===== src/rtl/uart_echo_fifo.sv =====
`timescale 1ns / 1ps
// uart_echo_fifo
// UART loopback engine: receiver -> FIFO -> transmitter.
// Characters are deserialised from rx. Good characters are buffered and
// re-serialised on tx in arrival order.
//
// Ports:
//   clock       system clock, rising edge
//   reset_n     asynchronous active-low reset
//   rx          serial input, idle high, asynchronous to clock
//   tx_en       1 = transmitter may pop the FIFO, 0 = hold buffered data
//   clear       one-cycle pulse, clears the sticky flags
//   tx          serial output, idle high
//   led         last character accepted into the FIFO
//   fifo_count  current FIFO occupancy
//   overflow    sticky: good character dropped because the FIFO was full
//   parity_err  sticky: frame failed its parity check
//   frame_err   sticky: stop bit sampled low
module uart_echo_fifo #(
  parameter int CLKS_PER_BIT = 868,
  parameter int DATA_BITS    = 8,
  parameter int PARITY       = 0,   // 0 none, 1 odd, 2 even
  parameter int FIFO_DEPTH   = 16
) (
  input  logic                          clock,
  input  logic                          reset_n,
  input  logic                          rx,
  input  logic                          tx_en,
  input  logic                          clear,
  output logic                          tx,
  output logic [DATA_BITS-1:0]          led,
  output logic [$clog2(FIFO_DEPTH):0]   fifo_count,
  output logic                          overflow,
  output logic                          parity_err,
  output logic                          frame_err
);

  localparam int AW = $clog2(FIFO_DEPTH);
  localparam int CW = $clog2(CLKS_PER_BIT);
  localparam int BW = $clog2(DATA_BITS + 1);

  localparam logic [CW-1:0] CNT_HALF = CW'(CLKS_PER_BIT / 2 - 1);
  localparam logic [CW-1:0] CNT_LAST = CW'(CLKS_PER_BIT - 1);
  localparam logic [BW-1:0] BIT_LAST = BW'(DATA_BITS - 1);
  localparam logic [AW:0]   DEPTH_W  = (AW + 1)'(FIFO_DEPTH);
  localparam logic          PAR_EN   = (PARITY != 0);
  localparam logic          PAR_ODD  = (PARITY == 1);

  // ---------------------------------------------------------------------
  // rx synchroniser plus edge register
  // ---------------------------------------------------------------------
  logic rx_meta_reg, rx_sync_reg, rx_prev_reg;
  logic rx_fall;

  always_ff @(posedge clock or negedge reset_n) begin
    if (!reset_n) begin
      rx_meta_reg <= 1'b1;
      rx_sync_reg <= 1'b1;
      rx_prev_reg <= 1'b1;
    end else begin
      rx_meta_reg <= rx;
      rx_sync_reg <= rx_meta_reg;
      rx_prev_reg <= rx_sync_reg;
    end
  end

  assign rx_fall = rx_prev_reg & ~rx_sync_reg;

  // ---------------------------------------------------------------------
  // Receiver FSM
  // ---------------------------------------------------------------------
  typedef enum logic [2:0] {
    RX_IDLE, RX_START, RX_DATA, RX_PARITY, RX_STOP, RX_BREAK
  } rx_state_t;

  rx_state_t              rx_state_reg;
  logic [CW-1:0]          rx_cnt_reg;
  logic [BW-1:0]          rx_bit_reg;
  logic [DATA_BITS-1:0]   rx_shift_reg;
  logic                   rx_par_reg;
  logic                   push_req_reg;
  logic [DATA_BITS-1:0]   push_data_reg;

  logic rx_stop_sample;
  logic rx_par_bad;
  logic frame_set, parity_set;

  assign rx_stop_sample = (rx_state_reg == RX_STOP) && (rx_cnt_reg == CNT_LAST);
  assign rx_par_bad     = PAR_EN && (rx_par_reg != ((^rx_shift_reg) ^ PAR_ODD));
  // Frame error takes priority over a parity error on the same frame.
  assign frame_set      = rx_stop_sample && !rx_sync_reg;
  assign parity_set     = rx_stop_sample && rx_sync_reg && rx_par_bad;

  always_ff @(posedge clock or negedge reset_n) begin
    if (!reset_n) begin
      rx_state_reg  <= RX_IDLE;
      rx_cnt_reg    <= '0;
      rx_bit_reg    <= '0;
      rx_shift_reg  <= '0;
      rx_par_reg    <= 1'b0;
      push_req_reg  <= 1'b0;
      push_data_reg <= '0;
    end else begin
      push_req_reg <= 1'b0;
      case (rx_state_reg)
        RX_IDLE: begin
          if (rx_fall) begin
            rx_state_reg <= RX_START;
            rx_cnt_reg   <= '0;
            rx_bit_reg   <= '0;
          end
        end
        RX_START: begin
          if (rx_cnt_reg == CNT_HALF) begin
            rx_cnt_reg   <= '0;
            // Line already back high at mid-start: treat as a glitch.
            rx_state_reg <= rx_sync_reg ? RX_IDLE : RX_DATA;
          end else begin
            rx_cnt_reg <= rx_cnt_reg + CW'(1);
          end
        end
        RX_DATA: begin
          if (rx_cnt_reg == CNT_LAST) begin
            rx_cnt_reg   <= '0;
            rx_shift_reg <= {rx_sync_reg, rx_shift_reg[DATA_BITS-1:1]};
            if (rx_bit_reg == BIT_LAST) begin
              rx_state_reg <= PAR_EN ? RX_PARITY : RX_STOP;
            end else begin
              rx_bit_reg <= rx_bit_reg + BW'(1);
            end
          end else begin
            rx_cnt_reg <= rx_cnt_reg + CW'(1);
          end
        end
        RX_PARITY: begin
          if (rx_cnt_reg == CNT_LAST) begin
            rx_cnt_reg   <= '0;
            rx_par_reg   <= rx_sync_reg;
            rx_state_reg <= RX_STOP;
          end else begin
            rx_cnt_reg <= rx_cnt_reg + CW'(1);
          end
        end
        RX_STOP: begin
          if (rx_cnt_reg == CNT_LAST) begin
            rx_cnt_reg <= '0;
            if (rx_sync_reg) begin
              rx_state_reg <= RX_IDLE;
              if (!rx_par_bad) begin
                push_req_reg  <= 1'b1;
                push_data_reg <= rx_shift_reg;
              end
            end else begin
              // Break or framing fault: one error, then wait for idle line.
              rx_state_reg <= RX_BREAK;
            end
          end else begin
            rx_cnt_reg <= rx_cnt_reg + CW'(1);
          end
        end
        RX_BREAK: begin
          if (rx_sync_reg) rx_state_reg <= RX_IDLE;
        end
        default: rx_state_reg <= RX_IDLE;
      endcase
    end
  end

  // ---------------------------------------------------------------------
  // FIFO
  // ---------------------------------------------------------------------
  logic [DATA_BITS-1:0] mem [FIFO_DEPTH];
  logic [AW-1:0]        wr_ptr_reg, rd_ptr_reg;
  logic [AW:0]          count_reg;
  logic [DATA_BITS-1:0] rd_data_reg;
  logic [DATA_BITS-1:0] led_reg;
  logic                 overflow_reg, parity_err_reg, frame_err_reg;

  logic fifo_full, fifo_empty, push, pop, overflow_set;
  logic tx_idle;

  assign fifo_full    = (count_reg == DEPTH_W);
  assign fifo_empty   = (count_reg == '0);
  assign pop          = tx_idle && tx_en && !fifo_empty;
  // A pop in the same cycle frees a slot, so a push at full is still taken.
  assign push         = push_req_reg && (!fifo_full || pop);
  assign overflow_set = push_req_reg && fifo_full && !pop;

  always_ff @(posedge clock) begin
    if (push) mem[wr_ptr_reg] <= push_data_reg;
  end

  // Registered read; data is needed only at the end of the start bit.
  always_ff @(posedge clock) begin
    if (pop) rd_data_reg <= mem[rd_ptr_reg];
  end

  always_ff @(posedge clock or negedge reset_n) begin
    if (!reset_n) begin
      wr_ptr_reg <= '0;
      rd_ptr_reg <= '0;
      count_reg  <= '0;
      led_reg    <= '0;
    end else begin
      if (push) begin
        wr_ptr_reg <= wr_ptr_reg + AW'(1);
        led_reg    <= push_data_reg;
      end
      if (pop) rd_ptr_reg <= rd_ptr_reg + AW'(1);
      case ({push, pop})
        2'b10:   count_reg <= count_reg + (AW + 1)'(1);
        2'b01:   count_reg <= count_reg - (AW + 1)'(1);
        default: count_reg <= count_reg;
      endcase
    end
  end

  // Sticky flags: a set event wins over a coincident clear.
  always_ff @(posedge clock or negedge reset_n) begin
    if (!reset_n) begin
      overflow_reg   <= 1'b0;
      parity_err_reg <= 1'b0;
      frame_err_reg  <= 1'b0;
    end else begin
      if (overflow_set)    overflow_reg   <= 1'b1;
      else if (clear)      overflow_reg   <= 1'b0;
      if (parity_set)      parity_err_reg <= 1'b1;
      else if (clear)      parity_err_reg <= 1'b0;
      if (frame_set)       frame_err_reg  <= 1'b1;
      else if (clear)      frame_err_reg  <= 1'b0;
    end
  end

  // ---------------------------------------------------------------------
  // Transmitter FSM
  // ---------------------------------------------------------------------
  typedef enum logic [2:0] {
    TX_IDLE, TX_START, TX_DATA, TX_PARITY, TX_STOP
  } tx_state_t;

  tx_state_t            tx_state_reg;
  logic [CW-1:0]        tx_cnt_reg;
  logic [BW-1:0]        tx_bit_reg;
  logic [DATA_BITS-1:0] tx_shift_reg;
  logic                 tx_par_reg;
  logic                 tx_reg;

  assign tx_idle = (tx_state_reg == TX_IDLE);

  always_ff @(posedge clock or negedge reset_n) begin
    if (!reset_n) begin
      tx_state_reg <= TX_IDLE;
      tx_cnt_reg   <= '0;
      tx_bit_reg   <= '0;
      tx_shift_reg <= '0;
      tx_par_reg   <= 1'b0;
      tx_reg       <= 1'b1;
    end else begin
      case (tx_state_reg)
        TX_IDLE: begin
          tx_reg <= 1'b1;
          if (pop) begin
            tx_state_reg <= TX_START;
            tx_cnt_reg   <= '0;
            tx_reg       <= 1'b0;
          end
        end
        TX_START: begin
          if (tx_cnt_reg == CNT_LAST) begin
            tx_cnt_reg   <= '0;
            tx_bit_reg   <= '0;
            tx_reg       <= rd_data_reg[0];
            // Shift holds the bits still to be sent, next one at bit 0.
            tx_shift_reg <= rd_data_reg >> 1;
            tx_par_reg   <= (^rd_data_reg) ^ PAR_ODD;
            tx_state_reg <= TX_DATA;
          end else begin
            tx_cnt_reg <= tx_cnt_reg + CW'(1);
          end
        end
        TX_DATA: begin
          if (tx_cnt_reg == CNT_LAST) begin
            tx_cnt_reg <= '0;
            if (tx_bit_reg == BIT_LAST) begin
              if (PAR_EN) begin
                tx_reg       <= tx_par_reg;
                tx_state_reg <= TX_PARITY;
              end else begin
                tx_reg       <= 1'b1;
                tx_state_reg <= TX_STOP;
              end
            end else begin
              tx_bit_reg   <= tx_bit_reg + BW'(1);
              tx_reg       <= tx_shift_reg[0];
              tx_shift_reg <= tx_shift_reg >> 1;
            end
          end else begin
            tx_cnt_reg <= tx_cnt_reg + CW'(1);
          end
        end
        TX_PARITY: begin
          if (tx_cnt_reg == CNT_LAST) begin
            tx_cnt_reg   <= '0;
            tx_reg       <= 1'b1;
            tx_state_reg <= TX_STOP;
          end else begin
            tx_cnt_reg <= tx_cnt_reg + CW'(1);
          end
        end
        TX_STOP: begin
          if (tx_cnt_reg == CNT_LAST) begin
            tx_cnt_reg   <= '0;
            tx_state_reg <= TX_IDLE;
          end else begin
            tx_cnt_reg <= tx_cnt_reg + CW'(1);
          end
        end
        default: begin
          tx_state_reg <= TX_IDLE;
          tx_reg       <= 1'b1;
        end
      endcase
    end
  end

  assign tx         = tx_reg;
  assign led        = led_reg;
  assign fifo_count = count_reg;
  assign overflow   = overflow_reg;
  assign parity_err = parity_err_reg;
  assign frame_err  = frame_err_reg;

endmodule


===== config.mk =====
export PLATFORM = ihp-sg13g2
export DESIGN_NAME = uart_echo_fifo
export DESIGN_NICKNAME = d
export VERILOG_FILES = /design/src/rtl/uart_echo_fifo.sv
export SDC_FILE = /design/constraint.sdc
export NUM_CORES = 1
export LEC_CHECK = 0
export BUFFER_PORTS_ARGS = -buffer_cell sg13g2_buf_2
export CAP_MARGIN = 30
export CORE_ASPECT_RATIO = 0.8
export CORE_MARGIN = 25
export CORE_UTILIZATION = 45
export CTS_CLUSTER_DIAMETER = 100
export DETAILED_ROUTE_END_ITERATION = 8
export GPL_TIMING_DRIVEN = 1
export PLACE_DENSITY = 0.7
export SLEW_MARGIN = 15
export SYNTH_ARGS = -nofsm -noshare
export SYNTH_HDL_FRONTEND = slang
export SYNTH_SLANG_ARGS = --single-unit

===== constraint.sdc =====
create_clock -name clock -period 2.1 [get_ports clock]
set_clock_uncertainty 0.2 [all_clocks]
set_input_delay 0.105 -clock clock [delete_from_list [all_inputs] [get_ports clock]]
set_output_delay 0.105 -clock clock [all_outputs]
set_load 0.05 [all_outputs]

## Word level (Yosys, flattened, before mapping)

Memories as Yosys holds them, arrays and structs flattened. A register that Yosys moved wholly into a read port is not among the register bits.
Cells that the tools add are included.

| operators by class | value |
|---|---|
| bitwise logic cells | 3 |
| equality and inequality tests | 32 |
| $add $sub $neg | 8 |
| mux-type cells | 51 |
| reductions and logical operators | 33 |

Operators with widths:

| cell | number |
|---|---|
| $mux W10 | 5 |
| $mux W3 | 14 |
| $pmux W10 S3 | 1 |
| $ne A2 B2 Y1 const B | 14 |
| $mux W4 | 6 |
| $mux W8 | 3 |
| $add A10 B1 Y10 const B | 2 |
| $eq A10 B10 Y1 const B | 2 |
| $pmux W10 S2 | 1 |
| $pmux W3 S6 | 1 |
| $add A4 B1 Y4 const B | 4 |
| $pmux W4 S2 | 2 |
| $pmux W8 S2 | 1 |
| $pmux W3 S5 | 1 |
| $mux W1 | 13 |
| $eq A3 B2 Y1 const B | 4 |
| $reduce_and A4 Y1 | 3 |
| $reduce_bool A2 Y1 | 6 |
| $eq A10 B9 Y1 const B | 1 |
| $pmux W5 S2 | 1 |
| $eq A3 B3 Y1 const B | 3 |
| $eq A4 B3 Y1 const B | 2 |
| $logic_and A1 B1 Y1 | 7 |
| $reduce_and A7 Y1 | 1 |
| other kinds (21) | 29 |

| storage, ports and cells | value |
|---|---|
| output and inout bits | 17 |
| word-level logic and storage cells | 148 |
| bits in registers | 86 |
| RAM bits | 128 |
| memories | 1 |

Memory list:

| name | depth | width | rd ports | clocked after Yosys merged registers in | write ports | line | source |
|---|---|---|---|---|---|---|---|
| mem | 16 | 8 | 1 | 1 | 1 | 172 | `logic [DATA_BITS-1:0] mem [FIFO_DEPTH];` |

## Longest topological paths before layout

Gate-level depths: netlist of the first run.

| logic depth | value |
|---|---|
| depth in word-level cells | 7 |
| depth in mapped cells | 9 |

## Worst setup path after synthesis of the first run

Ideal clock, no wire load.

| timing path | value |
|---|---|
| kind | register -> register |
| start | register count_reg[0] (netlist: fifo_count[0]) |
| end | memory mem[13][5] |
| setup slack | 0.380 ns |
| setup time | 0.122 ns |
| stages on the path, launching flop included | 9 |
| data required time | 1.778 ns |
| buffers on the path | 3 |
| clock period less this slack | 1.720 ns |
| arrival | 1.398 ns |
| cells stage by stage | dfrbpq_1 buf_8 nor4_2 a21oi_2 a21o_2 buf_8 nand4_1 buf_8 mux2_1 |

| on the way | value |
|---|---|
| longest elaborated chain between the ends | 7 |

RTL lines:

| what | line | source |
|---|---|---|
| start, declared | 174 | `logic [AW:0] count_reg;` |
| start signal, assigned | 211 | `2'b10: count_reg <= count_reg + (AW + 1)'(1);` |
| start signal, assigned | 212 | `2'b01: count_reg <= count_reg - (AW + 1)'(1);` |
| start signal, assigned | 213 | `default: count_reg <= count_reg;` |
| $logic_not A5 Y1 | 183 | `assign fifo_empty = (count_reg == '0);` |
| $logic_not A1 Y1 | 184 | `assign pop = tx_idle && tx_en && !fifo_empty;` |
| $logic_and A1 B1 Y1 | 184 |  |
| $logic_or A1 B1 Y1 (*) | 186 | `assign push = push_req_reg && (!fifo_full \|\| pop);` |
| $logic_and A1 B1 Y1 (*) | 186 |  |
| $mux W1 (*) | 190 | `if (push) mem[wr_ptr_reg] <= push_data_reg;` |
| $mux W1 (implied by the code) (*) | 190 |  |
| end, declared | 172 |  |

Every way passes the cells marked *; elsewhere a longest branch is shown, timed or not.

## Worst setup path in the final report of the first run

| timing path | value |
|---|---|
| start | register tx_state_reg[0] |
| end | memory mem[11][3] |

| on the way | value |
|---|---|
| longest elaborated chain between the ends | 7 |

RTL lines:

| what | line | source |
|---|---|---|
| start, declared | 241 | `tx_state_t tx_state_reg;` |
| start signal, assigned | 252 | `tx_state_reg <= TX_IDLE;` |
| start signal, assigned | 263 | `tx_state_reg <= TX_START;` |
| start signal, assigned | 276 | `tx_state_reg <= TX_DATA;` |
| $logic_not A3 Y1 | 248 | `assign tx_idle = (tx_state_reg == TX_IDLE);` |
| $logic_and A1 B1 Y1 (2 in a row) | 184 |  |
| $logic_or A1 B1 Y1 | 186 |  |
| $logic_and A1 B1 Y1 | 186 |  |
| $mux W1 | 190 |  |
| $mux W1 (implied by the code) | 190 |  |

Every way passes these cells.

==> flow_summary_export.csv, run 1 <==
group,metric,value,unit
outcome,outcome,"finished, final reports clean",
power_and_ir_drop,leakage,1458,nW
clock_network,clock_latency,300,ps
flow_run,drv_cap,0,
clock_network,cts_tree,"built",
finish,largest_register_ffs,128,
yosys,synth_seq_cells,221,
clock_network,path_clk_slew,30,ps
clock_network,cts_max_level,2,
critical_path,endpoint_kind,"register",
sta,rsz0062_at_grt,"no",
yosys,seq_area_frac_synth,0.5504,
finish,diodes,0,
clock_network,clockBufferDepth,3,
critical_path,worstReg2RegStart,"tx_state_reg[0]",
floorplan,die-area,67250,sq um
sta,drv_fanout,0,
placement,dp_hpwl,23.31,mm
finish,multi_input_area,7795,sq um
floorplan,rows,49,
placement,port-buffer-count,20,
clock_network,cts-buffers-inserted,33,
yosys,ys_warn_count,1,
yosys,yosysUniqueCellTypes,37,
yosys,avgSynthCellArea,22.10,sq um
placement,gp_congestion,0.4655,
clock_network,cts-root-buf,"buf_8",
global_route,overflow,0,
finish,seq_area,10830,sq um
critical_path,worstPathRequired,2080,ps
critical_path,startpoint,"tx_state_reg[0]",
floorplan,taps,0,
power_and_ir_drop,vdd_ir_drop_max,4630,uV
finish,drive_gt1_frac,0.06452,
critical_path,path_max_fanout,8,
critical_path,cpMaxStageDelayCell,"buf_1",
routing,vias,6871,
critical_path,start_kind,"register",
min_path,hp-start,"rx_sync_reg",
critical_path,cpMostUsedCell,"buf_1",
clock_network,clock_sinks,221,
sta,report.final.slew_viol_count,0,
floorplan,ioPinCount,22,
clock_network,cts_setup_buffers,0,
sta,final.setup.tns,0,ps
yosys,netlist_area,19670,sq um
sta,post-route-period-util,0.8640,
floorplan,fp.dieH,237.0,um
critical_path,worstPathCellList,"or2_1 > nor2_2 > buf_1 > a21oi_2 > nor4_1 > buf_1 > mux2_1",
critical_path,crit_arrival,1790,ps
floorplan,core_area,43210,sq um
routing,ant_nets,0,
critical_path,cp_num_buf_inv,2,
sta,worst_pin_slew,736.9,ps
finish,area_delta_synth_final,12.44,%
routing,wl_per_cell,29.06,um
clock_network,cts_resized,0,
sta,max_freq,551.2,MHz
sta,hold_viol_final,0,
critical_path,critPathKind,"register to register",
routing,route.detailed.drc,0,
routing,via_per_inst,6.333,
routing,wl,31.53,mm
finish,layout_commonest_cell,"dfrbpq_1",
floorplan,start_util,0.4553,
power_and_ir_drop,power,9.545,mW
clock_network,cts_hold_buf,4,
routing,first_pass_iters,4,
sta,relSlewSlack,0.7061,
global_route,antenna_found_initial,0,
finish,fillers,2264,
power_and_ir_drop,powerDensity,431.5,nW/um^2
sta,layout_min_cycle_time,1814,ps
critical_path,max_stage_delay,300,ps
yosys,netlist_instances,890,
global_route,grt_pass1_vias,7640,
floorplan,die_w,283.8,um
critical_path,cp_top_family,"buffers and inverters",
finish,layout_common_cells,"dfrbpq_1 (221), mux2_1 (174), tiehi (136), buf_1 (85), nor2_1 (59)",
finish,nets,1091,
routing,drt_iter0_drc,313,
min_path,min-delay-path-class,"register to register",
global_route,grt_pass1_wl,50.53,mm
global_route,grt_max_degree,9,
global_route,grt_usage,0.06262,
sta,setup_viol,0,
-- cell families (layout without fill, tap and decap cells) --
| kind of cell | after synthesis | after routing | synth area share |
|---|---|---|---|
| simple gates | 231 | 231 | 0.1062 |
| flops | 221 | 221 | 0.5504 |
| mux | 206 | 206 | 0.2225 |
| buf+inv | 114 | 174 | 0.05267 |
| compound gates | 91 | 91 | 0.04914 |
| xor+xnor | 25 | 25 | 0.01845 |
| other cells | 2 | 137 | 0.0007379 |
-- metal layers --
layer,vias up,track usage,wire (um)
Metal1,3641,-,-
Metal2,3147,0.1404,15340
Metal3,81,0.1127,15760
Metal4,2,0,424
Metal5,-,0,3
-- synth_stat cells, drive strengths merged --
cell type    n  share of area
dfrbpq     221           0.55
mux2       174           0.16
buf         90          0.046
nor2        62          0.023
a21oi       36          0.017
mux4        32          0.062
nand2       29          0.011
nor3        25          0.012
inv         24         0.0066
nand3       23          0.011
nor4        21          0.012
o21ai       21         0.0097
xnor2       21          0.015
nand4       19          0.011
nor2b       18         0.0083
a21o        13         0.0085
a221oi      12         0.0089
nand2b      12         0.0055
a22oi        9         0.0050
and2         7         0.0032
nand3b       4         0.0026
xor2         4         0.0030
or2          3         0.0014
or3          3         0.0019
and3         2         0.0013
and4         2         0.0015
or4          1        0.00074
tiehi        1        0.00037
tielo        1        0.00037
-- where the power goes --
part / switching, mW / internal, mW
sequential: 0.0618 / 5.79
combinational: 0.229 / 0.150
clock: 1.18 / 2.14
total: 1.47 / 8.07
-- through the flow --
step	utilization	std cells	setup slack, ps	area (sq um)	hold slack, ps
CTS	0.5119	1085	243.3	22120	18.76
global route	0.5119	1085	152.5	22120	34.01
detailed placement	0.4777	1047	250.8	20640	-11.89
global placement	0.4777	1047	295.9	20640	-11.53
finish	0.5119	1085	285.7	22120	18.50
floorplan	-	1025	379.8	20650	-44.16
-- area by class of cell --
| type | instances | area share |
|---|---|---|
| Clock buffer | 34 | 0.06382 |
| Inverter | 24 | 0.005906 |
| Multi-Input combinational cell | 553 | 0.3524 |
| Sequential cell | 221 | 0.4895 |
| Tie cell | 137 | 0.04495 |
| Timing Repair Buffer | 116 | 0.04347 |
-- final timing paths --
check	endpoint	slack (ps)	cells past startpoint
max in group asynchronous	rd_ptr_reg[3]	900	4
min in group asynchronous	tx_state_reg[2]	250	2
worst max-delay path	mem[11][3]	290	7
worst max register to register	mem[11][3]	290	7
worst min-delay path	rx_prev_reg	20	0
worst min register to register	rx_prev_reg	20	0
(Power assumes the default switching activity.)
==> run 2: changes to the inputs <==
- CAP_MARGIN: 30 -> 20
- PLACE_DENSITY: 0.7 -> default
- PLACE_DENSITY_LB_ADDON: default -> 0.1
==> run 2 against run 1 <==
Net effect:
- combinational power is 4% lower
- register-to-register slack worse by 130 ps
- sequential share of layout area hardly changed
- worst setup slack got worse by 130 ps
- sequential power barely moved
- total power shrank 0.10%
- clock power about the same
- critical path depth did not move
- clock-buffer cell count unchanged
- maximum frequency decreased by 6.5%
- largest power group unchanged
==> flow_summary_export.csv, run 2 (synthesized netlist as in run 1, its figures left out) <==
group,metric,value,unit
clock_network,cts-buffers-inserted,33,
floorplan,ioPinCount,22,
power_and_ir_drop,pwr-share-seq,0.614,
power_and_ir_drop,combPwrFrac,0.038,
clock_network,clock_latency,300,ps
global_route,overflow,0,
finish,finalInstanceArea,22120,sq um
clock_network,clockBufferDepth,3,
critical_path,cp_num_buf_inv,2,
global_route,grt_pass1_vias,7418,
critical_path,worstPathCellList,"nor4_2 > nand2_1 > a21o_2 > buf_1 > nand2_1 > buf_1 > mux2_1",
clock_network,cts_setup_buffers,0,
sta,post-route-period-util,0.9244,
sta,rsz0062_at_grt,"no",
critical_path,crit_arrival,1920,ps
floorplan,taps,0,
global_route,grt_pass1_wl,50.97,mm
critical_path,path_max_fanout,8,
finish,largest_register_ffs,128,
critical_path,worstPathRequired,2080,ps
global_route,grt_usage,0.06471,
critical_path,cp_top_family,"simple AND/OR/NAND/NOR gates",
flow_run,drv_cap,0,
clock_network,path_clk_slew,30,ps
clock_network,cts-root-buf,"buf_8",
routing,route.detailed.drc,0,
sta,setup_viol,0,
finish,diodes,0,
routing,via_per_inst,6.190,
clock_network,clock_sinks,221,
placement,gp_congestion,0.4637,
routing,drt_iter0_drc,410,
floorplan,start_util,0.4553,
global_route,antenna_found_initial,0,
floorplan,core_area,43210,sq um
routing,wl,32.58,mm
finish,layout_commonest_cell,"dfrbpq_1",
critical_path,critPathKind,"register to register",
placement,dp_hpwl,23.94,mm
routing,wl_per_cell,30.05,um
routing,vias,6710,
placement,port-buffer-count,20,
power_and_ir_drop,leakage,1444,nW
critical_path,cpMaxStageDelayCell,"nor4_2",
floorplan,fp.dieH,237.0,um
floorplan,rows,49,
min_path,min-delay-path-class,"register to register",
placement,post_dp_cell_area,20660,sq um
power_and_ir_drop,vdd_ir_drop_max,5378,uV
sta,drv_fanout,0,
power_and_ir_drop,intPower,8.065,mW
global_route,grt_max_degree,9,
routing,first_pass_iters,4,
floorplan,die_w,283.8,um
power_and_ir_drop,powerDensity,431.0,nW/um^2
sta,layout_min_cycle_time,1941,ps
power_and_ir_drop,p_clk_frac,0.348,
power_and_ir_drop,p_sw_frac,0.1541,
finish,layout_common_cells,"dfrbpq_1 (221), mux2_1 (174), tiehi (136), buf_1 (81), nor2_1 (59)",
finish,nets,1090,
floorplan,die-area,67250,sq um
clock_network,cts_tree,"built",
finish,area_delta_synth_final,12.47,%
finish,drive_gt1_frac,0.06827,
clock_network,cts_max_level,2,
sta,report.final.slew_viol_count,0,
sta,max_freq,515.1,MHz
power_and_ir_drop,power_switching,1.469,mW
sta,hold_viol_final,0,
critical_path,max_stage_delay,300,ps
critical_path,endpoint_kind,"register",
sta,final.setup.tns,0,ps
outcome,outcome,"finished, final reports clean",
sta,relSlewSlack,0.6825,
routing,ant_nets,0,
sta,worst_pin_slew,796.1,ps
critical_path,start_kind,"register",
[run 2: cell types whose count changed in the layout (fill, tap and decap cells not counted)]
cell           previous run  this run
buf_2                    24        27
buf_1                    85        81
dlygate4sd3_1             4         3
buf_8                     8         9
[run 2: worst paths after layout]
path | startpoint | to | slack, ps | cells past startpoint
hold / removal | rx_meta_reg | rx_sync_reg | 1 | 0
setup / recovery | fifo_count[2] | led[7] | 160 | 7
hold reg to reg | rx_meta_reg | rx_sync_reg | 1 | 0
max in group asynchronous | reset_n | tx | 970 | 4
min in group asynchronous | reset_n | rx_meta_reg | 220 | 2
setup reg to reg | fifo_count[2] | led[7] | 160 | 7
[run 2: cell type report]
class | count | area [sq um]
fillers | 2343 | 21080
repair buffers | 115 | 967.1
multi-input cells | 553 | 7795
inverters | 24 | 130.6
clock buffers | 34 | 1412
flip-flops and latches | 221 | 10830
tie cells | 137 | 994.3
[run 2: routing by layer]
metal	track usage	routed length, um
Metal2	0.1371	15330
Metal3	0.1227	17070
Metal4	0	176
Metal5	0	0
[run 2: per-stage QoR]
stage	setup WS [ps]	std cells	power (mW)	hold WS (ps)	utilization
6_report	158.8	1084	9.535	1.031	0.5121
5_1_grt	26.17	1084	9.787	5.715	0.5121
4_1_cts	172.8	1084	9.585	1.011	0.5121
3_5_place_dp	186.0	1047	6.255	-5.277	0.4782
3_3_place_gp	202.8	1047	6.256	-16.32	0.4782
2_1_floorplan	379.8	1025	6.162	-44.16	-
[run 2: power groups by stage]
stage                     combinational [mW]  sequential, mW  clock, mW
after floorplan                        0.291            5.87          0
after global placement                 0.356            5.90          0
after detailed placement               0.355            5.90          0
after CTS                              0.359            5.85       3.38
after global routing                   0.410            5.86       3.52
final                                  0.362            5.85       3.32
[run 2: timing repair]
| action | in CTS | in global routing |
|---|---|---|
| resized for setup | 0 | 0 |
| hold endpoints to repair | 6 | 0 |
| hold buffers | 3 | 0 |
==> run 3: changes to the inputs <==
- CORE_UTILIZATION: 45 -> 40
==> run 3 against run 2 <==
Net effect:
- final cell count about the same
- global-route usage is 0.52 points lower
- hold slack better by 18 ps
- worst setup slack improved by 64 ps
- wire length increased by 1.8%
- via count grew 0.37%
- flip-flop and latch count unchanged
- non-clock buffer count decreased by 1
- first-iteration DRC count fell by 25%
- sequential power about the same
- critical path depth down 2
- largest cell class unchanged
- highest routed layer unchanged
==> flow_summary_export.csv, run 3 (synthesized netlist as in run 1, its figures left out) <==
group,metric,value,unit
floorplan,fp.dieH,248.4,um
critical_path,worstPathRequired,2080,ps
clock_network,cts_resized,0,
clock_network,clock_sinks,221,
floorplan,die_w,297.9,um
critical_path,critPathKind,"register to register",
routing,wl_metal2,15.51,mm
sta,layout_min_cycle_time,1877,ps
critical_path,r2r-end,"mem[5][4]",
sta,drv_fanout,0,
routing,first_pass_iters,4,
finish,fillers,2780,
global_route,grt_pass1_vias,7523,
clock_network,cts_tree,"built",
sta,final.setup.tns,0,ps
routing,wl_metal3,17.32,mm
finish,layout_common_cells,"dfrbpq_1 (221), mux2_1 (174), tiehi (136), buf_1 (81), nor2_1 (59)",
routing,ant_nets,0,
placement,gp_congestion,0.4625,
finish,diodes,0,
placement,port-buffer-count,20,
finish,drive_gt1_frac,0.06648,
global_route,antenna_found_initial,0,
routing,wl_per_cell,30.61,um
outcome,outcome,"finished, final reports clean",
clock_network,clockBufferDepth,3,
routing,route.detailed.drc,0,
sta,setup_viol,0,
clock_network,cts-root-buf,"buf_8",
sta,worst_pin_slew,733.6,ps
routing,wl_metal4,331,um
power_and_ir_drop,leakage,1778,nW
finish,finalInstanceArea,22080,sq um
routing,wl,33.15,mm
global_route,grt_pass1_wl,51.88,mm
sta,post-route-period-util,0.8938,
min_path,hp-start,"rx_sync_reg",
clock_network,cts_max_level,2,
finish,largest_register_ffs,128,
finish,layout_commonest_cell,"dfrbpq_1",
floorplan,die-area,73990,sq um
power_and_ir_drop,vdd_ir_drop_max,5623,uV
floorplan,start_util,0.4049,
min_path,min-delay-path-class,"register to register",
routing,vias,6735,
sta,worst_slack,223.0,ps
critical_path,endpoint_kind,"register",
floorplan,taps,0,
routing,via_per_inst,6.219,
global_route,grt_usage,0.05949,
placement,post_dp_cell_area,20580,sq um
floorplan,core_area,48590,sq um
clock_network,path_clk_slew,30,ps
power_and_ir_drop,powerDensity,432.9,nW/um^2
critical_path,path_max_fanout,8,
finish,area_delta_synth_final,12.27,%
critical_path,rr_worst_depth,5,
placement,dp_worst_setup_slack,67.37,ps
sta,report.final.slew_viol_count,0,
sta,rsz0062_at_grt,"no",
routing,routed.top_layer,"Metal4",
global_route,grt_max_degree,9,
sta,hold_viol_final,0,
critical_path,crit_arrival,1850,ps
routing,drt_iter0_drc,306,
sta,relSlewSlack,0.7074,
clock_network,clock_latency,300,ps
floorplan,rows,52,
floorplan,ioPinCount,22,
clock_network,cts-buffers-inserted,33,
critical_path,worstReg2RegStart,"tx_state_reg[0]",
global_route,overflow,0,
flow_run,drv_cap,0,
finish,nets,1089,
critical_path,r2r_slack,220,ps
critical_path,start_kind,"register",
min_path,hold_end,"rx_prev_reg",
min_path,holdPathStages,0,
sta,max_freq,532.8,MHz
placement,dp_hpwl,24.31,mm
run 3: cell type report:
cell class,count,area [sq um],share of cell area
inverter,24,130.6,0.005915
sequential,221,10830,0.4902
clock buffer,34,1412,0.06392
tie,137,994.3,0.04502
timing repair buffer,114,927.2,0.04198
multi-input combinational,553,7795,0.3529
run 3: worst max-delay path by stage:
stage	start	end	slack (ps)	cells past startpoint
after floorplan	fifo_count[0]	mem[13][5]	380	8
after CTS	tx_state_reg[0]	mem[8][0]	40	6
after detailed placement	tx_state_reg[0]	mem[8][4]	70	6
after global placement	tx_state_reg[0]	mem[8][4]	110	6
after global routing	tx_state_reg[0]	mem[5][4]	50	5
final	tx_state_reg[0]	mem[5][4]	220	5
run 3: what timing repair did:
item | 4_1_cts | 5_1_grt
endpoints found under the setup margin | 0 | 16
hold buffers | 4 | 0
hold endpoints to repair | 8 | 0
setup buffers | 0 | 2
run 3: per-stage QoR:
step,hold WS [ps],cells,power [mW],util
3_3_place_gp,-14.10,1043,6.274,0.4235
4_1_cts,22.85,1081,9.609,0.4539
2_1_floorplan,-44.16,1025,6.162,-
6_report,18.88,1083,9.560,0.4545
5_1_grt,33.89,1083,9.834,0.4545
3_5_place_dp,-13.69,1043,6.267,0.4235
run 3: per-layer routing:
layer / vias up / track usage
Metal2: 3078 / 0.1251
Metal1: 3619 / -
Metal4: 0 / 0
Metal3: 38 / 0.1134
Metal5: - / 0
run 3: worst max-delay path, stage by stage (launching register included):
cell and delay [ps]:
dfrbpq_1 200, or2_1 180, nor2_2 80, a21o_2 200
nand4_1 630, mux2_1 270
run 3: report_power, final:
part	internal [mW]	switching, mW
clock	2.13	1.20
sequential	5.79	0.0694
combinational	0.148	0.225
total	8.07	1.49
